--- src/rtl/bcd_count_sequencer.sv ---
// bcd_count_sequencer
// Owns a 4-digit packed-BCD count. It presents the count to an external
// combinational BCD incrementer and captures the incremented result on every
// prescaled tick. It also handles start/stop/clear, terminal-count detection
// and a latest-value valid/ready update handshake for a display writer.
//
// Ports
//   clk          system clock, rising edge
//   rst          synchronous active-high reset
//   start        level, begin or resume counting
//   stop         level, pause counting (prescaler phase retained)
//   clear        level, zero count and prescaler, back to IDLE
//   inc_bcd_in   operand to the external incrementer (always equals count)
//   inc_enable   increment enable to the external incrementer (the tick)
//   inc_bcd_out  combinational result from the external incrementer
//   count        current packed-BCD count, digit 3 in [15:12]
//   running      high in RUN (registered)
//   done         high in DONE (registered)
//   upd_valid    count changed since the last accepted update
//   upd_ready    display writer accepts the update
//
// state | meaning
// ------+--------------------------------------------------------------
// IDLE  | stopped or paused; count and prescaler phase held
// RUN   | prescaler advancing, count captured from incrementer on tick
// DONE  | held at TERMINAL (WRAP=0 only); left only by clear or rst
module bcd_count_sequencer #(
  parameter int          PRESCALE = 4,
  parameter logic [15:0] TERMINAL = 16'h9999,
  parameter bit          WRAP     = 1'b1
) (
  input  logic        clk,
  input  logic        rst,
  input  logic        start,
  input  logic        stop,
  input  logic        clear,
  output logic [15:0] inc_bcd_in,
  output logic        inc_enable,
  input  logic [15:0] inc_bcd_out,
  output logic [15:0] count,
  output logic        running,
  output logic        done,
  output logic        upd_valid,
  input  logic        upd_ready
);

  localparam int PW = (PRESCALE > 1) ? $clog2(PRESCALE) : 1;
  localparam logic [PW-1:0] PS_LAST = PW'(PRESCALE - 1);

  typedef enum logic [1:0] {
    ST_IDLE = 2'd0,
    ST_RUN  = 2'd1,
    ST_DONE = 2'd2
  } state_t;

  state_t        state;
  state_t        state_nxt;
  logic [PW-1:0] prescaler;
  logic [PW-1:0] prescaler_nxt;
  logic [15:0]   count_nxt;
  logic          cnt_change;
  logic          tick;
  logic          at_term;

  // Count is always valid BCD, so a non-BCD TERMINAL can never match here.
  assign at_term = (count == TERMINAL);

  // State register; running/done are registered decodes of the next state.
  always_ff @(posedge clk) begin
    if (rst) begin
      state   <= ST_IDLE;
      running <= 1'b0;
      done    <= 1'b0;
    end else begin
      state   <= state_nxt;
      running <= (state_nxt == ST_RUN);
      done    <= (state_nxt == ST_DONE);
    end
  end

  // Next-state logic, command priority clear > stop > start.
  always_comb begin
    state_nxt = state;
    if (clear) begin
      state_nxt = ST_IDLE;
    end else if (stop) begin
      if (state == ST_RUN) state_nxt = ST_IDLE;
    end else begin
      case (state)
        ST_IDLE: if (start) state_nxt = ST_RUN;
        ST_RUN:  if (tick && at_term && !WRAP) state_nxt = ST_DONE;
        ST_DONE: state_nxt = ST_DONE;
        default: state_nxt = ST_IDLE;
      endcase
    end
  end

  // Outputs. A cycle carrying stop or clear never ticks, so the incrementer
  // result is only consumed when the count is actually going to advance.
  always_comb begin
    tick       = (state == ST_RUN) && (prescaler == PS_LAST) && !stop && !clear;
    inc_enable = tick;
    inc_bcd_in = count;
  end

  // Datapath next values.
  always_comb begin
    prescaler_nxt = prescaler;
    count_nxt     = count;
    cnt_change    = 1'b0;
    if (clear) begin
      prescaler_nxt = '0;
      count_nxt     = 16'h0000;
      cnt_change    = 1'b1;
    end else if ((state == ST_RUN) && !stop) begin
      prescaler_nxt = (prescaler == PS_LAST) ? '0 : prescaler + PW'(1);
      if (tick) begin
        if (!at_term) begin
          count_nxt  = inc_bcd_out;
          cnt_change = 1'b1;
        end else if (WRAP) begin
          count_nxt  = 16'h0000;
          cnt_change = 1'b1;
        end
      end
    end
  end

  // Datapath registers. A change in the same cycle as acceptance wins, so the
  // writer always ends up seeing the newest value.
  always_ff @(posedge clk) begin
    if (rst) begin
      prescaler <= '0;
      count     <= 16'h0000;
      upd_valid <= 1'b0;
    end else begin
      prescaler <= prescaler_nxt;
      count     <= count_nxt;
      if (cnt_change)     upd_valid <= 1'b1;
      else if (upd_ready) upd_valid <= 1'b0;
    end
  end

endmodule

--- config.mk ---
export PLATFORM = ihp-sg13g2
export DESIGN_NAME = bcd_count_sequencer
export DESIGN_NICKNAME = d
export VERILOG_FILES = /design/src/rtl/bcd_count_sequencer.sv
export SDC_FILE = /design/constraint.sdc
export NUM_CORES = 1
export LEC_CHECK = 0
export ABC_AREA = 1
export BUFFER_PORTS_ARGS = -buffer_cell sg13g2_buf_2
export CORE_UTILIZATION = 40
export DETAILED_ROUTE_END_ITERATION = 7
export GPL_TIMING_DRIVEN = 1
export HOLD_SLACK_MARGIN = 0.12
export PLACE_DENSITY = 0.68
export SYNTH_ARGS = -nofsm -noshare
export SYNTH_HDL_FRONTEND = slang
export SYNTH_SLANG_ARGS = --single-unit
--- constraint.sdc ---
create_clock -name clk -period 1.6 [get_ports clk]
set_input_delay 0.16 -clock clk [delete_from_list [all_inputs] [get_ports clk]]
set_output_delay 0.16 -clock clk [all_outputs]
set_load 0.01 [all_outputs]
## Yosys cells after proc, flatten, opt, wreduce, memory -nomap -nowiden

Cells that the tools add are included.

| storage, ports and cells | value |
|---|---|
| logic and storage cells | 35 |
| register bits after elaboration | 23 |
| bits of input ports | 22 |
| output and inout port bits | 36 |

| operators by class | value |
|---|---|
| mux-type cells | 12 |
| add/sub/neg operators | 1 |
| reductions and logical operators | 10 |
| equal/unequal tests | 6 |

Operators by type and width:

| operator | number |
|---|---|
| $eq 16x16->1 const B | 1 |
| $mux 16 | 1 |
| $mux 2 | 5 |
| $eq 2x2->1 const B | 3 |
| $pmux 2 s3 | 1 |
| $mux 1 | 5 |
| $eq 2x1->1 const B | 2 |
| $logic_and 1x1->1 | 4 |
| $add 2x1->2 const B | 1 |
| $logic_not 1->1 | 2 |
| $logic_not 2->1 | 1 |
| $reduce_and 2->1 | 1 |
| $reduce_bool 2->1 | 1 |
| $reduce_or 2->1 | 1 |

## Depth between registers and ports, before layout

Gate-level depths: netlist of run 1.

| depth | value |
|---|---|
| word-level depth | 8 |
| gate-level depth with buffers | 8 |
| depth with buffers taken out | 7 |

## Worst setup path after synthesis of run 1

No wires, ideal clock.

| path | value |
|---|---|
| path type | reg2reg |
| start point | reg state[1] |
| end point | reg count[0] |
| setup slack | 0.746 ns |
| buffers on the path | 1 |
| arrival | 0.731 ns |
| period minus slack after synthesis | 0.854 ns |
| stages on the path, launching flop included | 9 |
| library setup time | 0.123 ns |
| data required time | 1.477 ns |
| cells stage by stage | dfrbpq_1 nor2_2 inv_2 nor2_2 nand2_2 buf_8 nand2b_2 nand2_1 a21oi_1 |

| on the way | value |
|---|---|
| cells in the longest elaborated chain, start to end | 5 |
| elaborated cells between the ends (all ways) | 6 |
| those cells by class | eq/ne: 1; reduce/logical: 5 |

RTL lines:

| item | RTL line | RTL |
|---|---|---|
| start, declared | 56 | `state_t state;` |
| start signal, assigned | 75 | `state <= state_nxt;` |
| $eq 2x1->1 * | 101, 115 |  |
| $logic_and 1x1->1 (3 in series) | 101 | `tick = (state == ST_RUN) && (prescaler == PS_LAST) && !stop && !clear;` |
| $reduce_and 2->1 (no source line) * | n/a |  |
| end signal, assigned | 138 | `count <= count_nxt;` |
| end, declared | 40 | `output logic [15:0] count,` |

Every way passes the cells marked *; elsewhere a longest branch is shown, timed or not.
A chain may end at the register's enable or synchronous reset.

## Final worst setup path of run 1

| path | value |
|---|---|
| start point | reg state[1] |
| end point | out inc_enable |

| on the way | value |
|---|---|
| cells in the longest elaborated chain, start to end | 4 |

RTL lines:

| item | RTL line | RTL |
|---|---|---|
| $eq 2x1->1 | 101 |  |
| $logic_and 1x1->1 (3 in series) | 101 |  |
| end, declared | 38 | `output logic inc_enable,` |

Every way passes these cells.

==> results of run 1 <==
[cells in the final DEF, fill, tap and decap left out, drive strengths merged]
cell type    instances
buf                 71
nand2               44
dfrbpq              23
tiehi               23
a21oi               20
nand2b              16
inv                 13
nor2                11
nor3                 4
nor2b                2
xor2                 1
nor4                 1
o21ai                1
dlygate4sd3          1
[critical path: cells and delay by family, from the launching register on]
family | cells | cell delay (ns)
buffers and inverters | 4 | 0.37
and+or+nand+nor | 3 | 0.22
DFF | 1 | 0.22
[worst min-delay path by stage]
stage	endpoint	slack, ns	cells after the start
3_3_place_gp	prescaler[1]	0.28	1
2_1_floorplan	upd_valid	0.21	1
4_1_cts	count[15]	0.13	3
3_5_place_dp	prescaler[1]	0.28	1
5_1_grt	count[14]	0.14	3
6_report	count[11]	0.14	3
[flip-flops by register name, summed over array words and instances, names as in the netlist]
register / count
done: 1
state: 2
prescaler: 2
running: 1
count: 16
upd_valid: 1
[synth_stat cells]
master     n
buf_2      1
nand2_2    2
nand2_1   42
nor3_1     3
nor4_1     1
nor2b_1    2
nand2b_1   7
inv_2      1
a21oi_1   20
inv_4      1
nor2_1     8
inv_1     10
o21ai_1    1
buf_1     17
nand2b_2   9
buf_8      2
xor2_1     1
nor3_2     1
nor2_2     3
dfrbpq_1  23
tiehi      1
[metrics by stage]
stage	util [%]	hold WS [ns]	cells	setup slack (ns)	area [um2]
6_report	54.5	0.141	231	0.441	2930
5_1_grt	54.5	0.136	231	0.327	2930
4_1_cts	54.5	0.134	231	0.431	2930
3_5_place_dp	52.8	0.282	224	0.590	2840
3_3_place_gp	52.8	0.276	224	0.619	2840
2_1_floorplan	-	0.213	178	0.746	2430
[layer usage]
layer / vias to the layer above / track usage [%] / routed length, um
Metal1: 617 / - / -
Metal5: - / 0 / 0
Metal2: 450 / 13.9 / 2520
Metal3: 9 / 8.84 / 2090
Metal4: 0 / 0 / 27
[power groups by stage]
stage,clock [mW],sequential [mW],combinational (mW)
after floorplan,0,0.790,0.0195
after global placement,0,0.790,0.0445
after detailed placement,0,0.790,0.0443
after CTS,0.243,0.780,0.0461
after global routing,0.265,0.779,0.0532
final,0.233,0.780,0.0468
[final cells by class]
type	count	area (um2)	share of cell area, %
flip-flops and latches	23	1130	38.4
repair buffers	67	599	20.4
tie cells	23	167	5.69
clock buffers	5	72.6	2.48
inverters	12	72.6	2.48
clock inverters	1	5.44	0.186
multi-input cells	100	889	30.3
[cells by family after synthesis]
kind of cell / after synthesis / synth area share (%)
buf+inv: 32 / 11.1
compound gates: 21 / 8.37
xor+xnor: 1 / 0.638
flops: 23 / 49.5
other cells: 1 / 0.319
simple gates: 78 / 30.1
[what timing repair did]
item / CTS / global route
resized for setup: 0 / 0
hold endpoints to repair: 2 / 0
hold buffers: 1 / 0
==> impl_metrics.toml, run 1 <==
[run_status]
outcome = "complete, no violations"

[route]
vias = 1076
antenna_left = 0
drtPass1Iterations = 3
drt_iter0_drc = 98
vias_per_cell = 4.66
drc_errors = 0
drt_wl_total_mm = 4.64
wire_per_inst_um = 20.1

[clock_network]
ctsLongestPathBuffers = 2
cts_tree = "built"
cts-root-buf = "buf_4"
numCtsBuffers = 5
clock_sinks = 23
clk_pin_slew_worst_paths_ns = 0.04
clkLatencyLatePin_ns = 0.19
h-tree-depth = 2
postCtsSetupRepairBufs = 0

[worst_setup_path]
crit_type = "flop to primary output"
r2r_cells = 8
arrival_ns = 1.00
critPathSlowestCell = "dfrbpq_1"
critPathCaptureType = "primary output"
crit_start = "state[1]"
required_ns = 1.44
regToRegEndpoint = "count[8]"
worstPathMaxFanout = 6
startpoint_type = "flop"
regToRegSetupSlack_ns = 0.60
path_cells = "nor2_2 > inv_2 > nor2_2 > nand2_2 > inv_4 > buf_1 > buf_2"
r2r_start = "state[1]"
cpPeakStageDelay_ns = 0.22
endpoint = "inc_enable"
crit_top_cell = "nor2_2"

[logic_synthesis]
ys_seq_area_share_pct = 49.5
synth.top_cells.by_area = "dfrbpq_1 50%, nand2_1 13%, a21oi_1 8.0%, nand2b_2 5.7%, buf_1 5.4%"
yosys_warnings = 1
synth_top_cell_area_share_pct = 49.5
netlist_instances = 156
synth_largest_area_cell = "dfrbpq_1"
avgSynthCellArea_um2 = 14.6
netlist_area_um2 = 2280
ys_types = 21
synth-seq-cells = 23

[global_route]
track_usage_pct = 5.52
antenna_found_initial = 0
grt_pass1_vias = 1172
grt_pass1_wl_mm = 7.34
grt_overflow = 0
grt_max_degree = 9

[min_path]
hold_class = "input port to flop"
holdCritStartpoint = "inc_bcd_out[11]"

[power]
finalPower_mw = 1.06
power_switching_share_pct = 13.4
intPower_mw = 0.918
power_frac_comb_pct = 4.4
powerDensity_nw_per_um2 = 362
seq_power_share_pct = 73.6
clock_power_share_pct = 22.0
cellLeakagePower_nw = 165
ir_drop_mv = 2.16
switchingPower_mw = 0.142

[placement]
portBuffers = 57
place.gp.congestion = 0.556
dp_hpwl_mm = 3.85

[layout]
drive_gt1_share_pct = 34.2
fin_nets = 254
fill_cells = 334
diodes = 0
area_growth_pct = 28.9

[floorplan]
dieArea_um2 = 12200
nWellTaps = 0
fp.dieW_um = 110
core_um2 = 5380
start_util_pct = 42.3
die_h_um = 110
io_pins = 58
rows = 19

[sta]
period_needed_ns = 1.16
setup_tns_ns = 0
slew_headroom_pct = 90.3
worst_pin_slew_ns = 0.242
setup_viol = 0
slew_violations = 0
hold_viol_final = 0
maxClockFrequency_mhz = 863
drv_fanout = 0
fin_crit_sh_pct = 72.5
rsz0062_at_grt = "no"
clock_skew_ns = 0.00350

[run]
drv_cap = 0
Note: power is estimated with default switching activity, not from simulation.
==> inputs of run 2 (changes only) <==
ABC_AREA = 0   (was 1)
PLACE_DENSITY = 0.72   (was 0.68)
clock period = 1 ns   (was 1.6 ns; I/O delays follow)
==> run 2 against run 1 <==
  * Power increased by 66%
  * Sequential cell count unchanged
  * Die area decreased by 5.0%
  * Design area increased by 9.9%
  * Clock power increased by 65%
  * Synthesized area decreased by 7.3%
  * Clock-buffer cell count unchanged
  * Sequential power increased by 60%
  * Cell count increased by 1.7%
  * Combinational power increased to 2.6 times the previous value
  * Non-clock buffer count increased by 34
  * Critical path depth decreased by 2
  * Highest routed layer unchanged
==> impl_metrics.toml, run 2 <==
[run_status]
outcome = "complete, no violations"

[route]
drt_wl_total_mm = 5.24
antenna_left = 0
metal4_length_um = 214
wl_metal2_mm = 2.95
vias = 1173
wire_per_inst_um = 22.3
metal3_length_mm = 2.08
drtPass1Iterations = 4
drt_iter0_drc = 50
vias_per_cell = 4.99
drc_errors = 0

[logic_synthesis]
synth.cells.most_frequent = "35 x nand3_1, 23 x dfrbpq_1, 22 x buf_1"
ys_types = 21
netlist_instances = 131
netlist_area_um2 = 2110
synth.top_cells.by_area = "dfrbpq_1 53%, nand3_1 15%, buf_1 7.6%, o21ai_1 7.3%, buf_8 2.2%"
synth_ff_type = "dfrbpq_1"
avgSynthCellArea_um2 = 16.1
ys_seq_area_share_pct = 53.4
synth_largest_area_cell = "dfrbpq_1"
yosys_warnings = 1
synth_top_cell_area_share_pct = 53.4
yosysMostFrequentCell = "nand3_1"
synth-seq-cells = 23

[clock_network]
clkLatencyLatePin_ns = 0.19
ctsLongestPathBuffers = 2
numCtsBuffers = 5
cts_tree = "built"
clk_pin_slew_worst_paths_ns = 0.05
clock_sinks = 23
h-tree-depth = 2
cts-root-buf = "buf_4"

[sta]
period_needed_ns = 0.950
drv_fanout = 0
setup_viol = 0
fin_crit_sh_pct = 95.0
hold_viol_final = 0
setup_tns_ns = 0
slew_headroom_pct = 93.3
slew_violations = 0
fin_hold_ws_ns = 0.147
worst_pin_slew_ns = 0.169
rsz0062_at_grt = "yes"
maxClockFrequency_mhz = 1050
clock_skew_ns = 0.00499
worst_slack_ns = 0.0504

[placement]
place_area_um2 = 2710
portBuffers = 57
place_ws_ns = -0.0161
placedCellCount = 203
dp_hpwl_mm = 3.89
place.gp.congestion = 0.547

[floorplan]
dieArea_um2 = 11600
io_pins = 58
rows = 18
start_util_pct = 43.0
core_um2 = 4900
fp.dieW_um = 108
nWellTaps = 0
die_h_um = 108

[worst_setup_path]
cpPeakStageDelay_ns = 0.21
crit_type = "flop to flop"
startpoint_type = "flop"
critPathCaptureType = "flop"
regToRegEndpoint = "count[0]"
required_ns = 1.07
arrival_ns = 1.02
endpoint = "count[0]"
r2r_cells = 5
regToRegSetupSlack_ns = 0.05
worstPathMaxFanout = 8
path_cells = "nor2_2 > nand3_1 > nor4_2 > buf_4 > o21ai_1"
r2r_start = "count[10]"
crit_start = "count[10]"
critPathSlowestCell = "dfrbpq_1"

[layout]
layout_commonest_cell = "buf_2"
reg.largest.list = "count x16, prescaler x2, state x2"
largest_reg_flops = 16
fill_cells = 256
layoutNonFillerInstCount = 235
fin_nets = 258
area_growth_pct = 52.8
multi_input_area_um2 = 726
final_cell_mix = "63 x buf_2, 35 x nand3_1, 23 x tiehi"
diodes = 0
drive_gt1_share_pct = 36.2
ff_latch_area_um2 = 1140
top_register = "count"
design_area_um2 = 3220
postLayoutCoreUtil_pct = 65.8

[global_route]
grt_overflow = 0
grt_pass1_vias = 1164
antenna_found_initial = 0
grt_max_degree = 9
grt_pass1_wl_mm = 7.77
track_usage_pct = 6.41

[power]
finalPower_mw = 1.75
switchingPower_mw = 0.246
power_frac_comb_pct = 7.0
cellLeakagePower_nw = 127
clock_power_share_pct = 21.9
intPower_mw = 1.51
powerDensity_nw_per_um2 = 545
ir_drop_mv = 2.77
power_switching_share_pct = 14.0
seq_power_share_pct = 71.2

[run]
drv_cap = 0

[min_path]
hold_class = "input port to flop"
run 2: cell types whose count changed after synthesis, moves of 7 or more:
cell	before	now
nand3_1	0	35
nand2b_1	7	0
a21oi_1	20	3
nand2_1	42	2
o21ai_1	1	17
nand2b_2	9	0
run 2: area by class of cell:
type	count	area share, %
repair buffers	101	33.4
tie cells	23	5.18
clock buffers	5	2.25
inverters	6	1.13
flip-flops and latches	23	35.4
clock inverters	1	0.169
multi-input cells	76	22.5
run 2: power groups by stage:
| stage | clock (mW) | combinational (mW) | sequential [mW] |
|---|---|---|---|
| floorplan | 0 | 0.0274 | 1.26 |
| global placement | 0 | 0.0691 | 1.26 |
| detailed placement | 0 | 0.0703 | 1.26 |
| CTS | 0.392 | 0.119 | 1.25 |
| global route | 0.437 | 0.132 | 1.25 |
| finish | 0.384 | 0.122 | 1.25 |
run 2: per-layer routing:
| layer | global-route usage, % | part of all wire [%] | up-vias |
|---|---|---|---|
| Metal5 | 0 | 0 | - |
| Metal4 | 0 | 4.1 | 0 |
| Metal3 | 8.73 | 40 | 27 |
| Metal2 | 18.1 | 56 | 508 |
| Metal1 | - | - | 638 |
run 2: repair_timing:
item / CTS / global route
pin swaps: 1 / 9
gates resized for setup: 1 / 15
setup buffers: 0 / 6
setup endpoints to repair: 8 / 17
endpoints found under the hold margin: 20 / 0
hold buffers: 20 / 0
run 2: worst max-delay path, delay by kind of cell (launching register included):
family	cells	cell delay (ns)
flops	1	0.21
buf+inv	1	0.18
compound gates	1	0.08
simple gates	3	0.37
run 2: cell families after synthesis:
logic type	after synthesis	synth area share [%]
other cells	1	0.344
buf+inv	31	11.9
xor+xnor	3	2.07
compound gates	21	9.12
flops	23	53.4
simple gates	52	23.2
run 2: how the worst min path moves through the flow:
stage | from | endpoint | slack (ns) | cells after the start
6_report | upd_ready | upd_valid | 0.15 | 4
5_1_grt | upd_ready | upd_valid | 0.14 | 4
4_1_cts | upd_ready | upd_valid | 0.14 | 4
3_5_place_dp | rst | upd_valid | 0.23 | 2
3_3_place_gp | rst | upd_valid | 0.23 | 2
2_1_floorplan | rst | upd_valid | 0.15 | 1
==> inputs of run 3 (changes only) <==
CORE_UTILIZATION = 37   (was 40)
PLACE_DENSITY = 0.67   (was 0.72)
==> run 3 against run 2 <==
  * Sequential cell count did not move
  * Worst hold slack worse by 0.00088 ns
  * Combinational power hardly changed
  * Sequential power hardly changed
  * Clock skew fell by 0.0019 ns
  * Worst setup slack gained 0.0082 ns
  * Die area rose by 5.4%
  * Fmax rose by 0.87%
  * Non-clock buffer count down 3
  * Utilization decreased by 6.4 points
  * Global-route usage decreased by 0.22 points
==> impl_metrics.toml, run 3 (synthesis gave the netlist of run 2 again) <==
[floorplan]
io_pins = 58
fp.dieW_um = 110
die_h_um = 110
nWellTaps = 0
rows = 19
core_um2 = 5380
dieArea_um2 = 12200
start_util_pct = 39.2

[worst_setup_path]
path_cells = "nor2_2 > and4_2 > buf_2 > nand3_1 > o21ai_1"
r2r_cells = 5
critPathCaptureType = "flop"
required_ns = 1.06
critPathSlowestCell = "dfrbpq_2"
cpPeakStageDelay_ns = 0.20
worstPathMaxFanout = 7
crit_type = "flop to flop"
regToRegEndpoint = "count[2]"
r2r_start = "state[1]"
arrival_ns = 1.00
regToRegSetupSlack_ns = 0.06
startpoint_type = "flop"

[placement]
place.gp.congestion = 0.562
dp_hpwl_mm = 4.01
portBuffers = 57

[min_path]
min_to = "upd_valid"
hold_class = "input port to flop"
whs_path_depth = 4
holdCritStartpoint = "upd_ready"

[clock_network]
ctsLongestPathBuffers = 2
clk_pin_slew_worst_paths_ns = 0.04
numCtsBuffers = 5
clkLatencyLatePin_ns = 0.19
h-tree-depth = 2
cts_tree = "built"
clock_sinks = 23
cts-root-buf = "buf_4"

[layout]
fin_nets = 255
drive_gt1_share_pct = 36.6
postLayoutCoreUtil_pct = 59.3
diodes = 0
area_growth_pct = 51.4
largest_reg_flops = 16
top_register = "count"
fill_cells = 293
layout_commonest_cell = "buf_2"
reg.largest.list = "count x16, prescaler x2, state x2"
final_cell_mix = "65 x buf_2, 35 x nand3_1, 23 x tiehi"

[global_route]
grt_pass1_wl_mm = 8.23
grt_pass1_vias = 1232
antenna_found_initial = 0
grt_overflow = 0
grt_max_degree = 9
track_usage_pct = 6.19

[route]
drtPass1Iterations = 4
vias = 1177
highest_layer = "Metal4"
vias_per_cell = 5.07
wire_per_inst_um = 22.5
drt_wl_total_mm = 5.22
drc_errors = 0
metal4_length_um = 42
drt_iter0_drc = 65
wl_metal2_mm = 2.90
antenna_left = 0
metal3_length_mm = 2.28

[sta]
period_needed_ns = 0.941
hold_viol_final = 0
clock_skew_ns = 0.00305
maxClockFrequency_mhz = 1060
slew_headroom_pct = 94.0
fin_crit_sh_pct = 94.1
fin_hold_ws_ns = 0.146
drv_fanout = 0
setup_viol = 0
slew_violations = 0
worst_pin_slew_ns = 0.150

[power]
ir_drop_mv = 6.53
powerDensity_nw_per_um2 = 551
cellLeakagePower_nw = 158

[run_status]
outcome = "complete, no violations"

[run]
drv_cap = 0
run 3: through the flow:
stage	area [um2]	worst slack (ns)	setup TNS (ns)	instances	total power, mW
6_report	3190	0.0586	0	232	1.76
5_1_grt	3190	-0.0129	-0.0266	232	1.82
4_1_cts	3150	0.0310	0	231	1.77
3_5_place_dp	2720	0.00940	0	202	1.34
3_3_place_gp	2720	0.0463	0	202	1.33
2_1_floorplan	2270	0.00503	0	153	1.29
run 3: what timing repair did:
action                                 4_1_cts  5_1_grt
endpoints found under the hold margin       20        0
hold buffers                                20        0
setup buffers                                3        1
setup endpoints to repair                    2       16
resized for setup                            1       11
pin swaps                                    1        5
run 3: worst max-delay path, delay by kind of cell (launching register included):
family          cells  cell delay (ns)
simple gates        3             0.38
flops               1             0.20
compound gates      1             0.11
buf+inv             1             0.13
run 3: worst max path at each step:
stage              from         to  slack [ns]  depth (start not counted)
6_report       state[1]   count[2]        0.06                          5
3_3_place_gp   state[1]   count[2]        0.05                          5
5_1_grt        state[1]  count[10]       -0.01                          5
3_5_place_dp   state[1]  count[15]       0.009                          5
4_1_cts        state[1]  count[12]        0.03                          5
2_1_floorplan  count[9]   count[0]       0.005                          5
run 3: layout make-up:
type,instances,area [um2],area share [%]
Clock inverter,1,5.44,0.171
Timing Repair Buffer,98,1050,32.9
Clock buffer,5,72.6,2.27
Inverter,6,34.5,1.08
Tie cell,23,167,5.23
Sequential cell,23,1140,35.6
Multi-Input combinational cell,76,726,22.7
run 3: per-layer routing:
metal / GRT usage [%] / up-vias
Metal1: - / 632
Metal2: 16.5 / 531
Metal3: 9.19 / 14
Metal4: 0 / 0
Metal5: 0 / -
run 3: power by group:
part           internal (mW)  switching [mW]  total (mW)
Combinational         0.0751          0.0472       0.122
Clock                  0.187           0.199       0.386
Sequential              1.25         0.00181        1.25
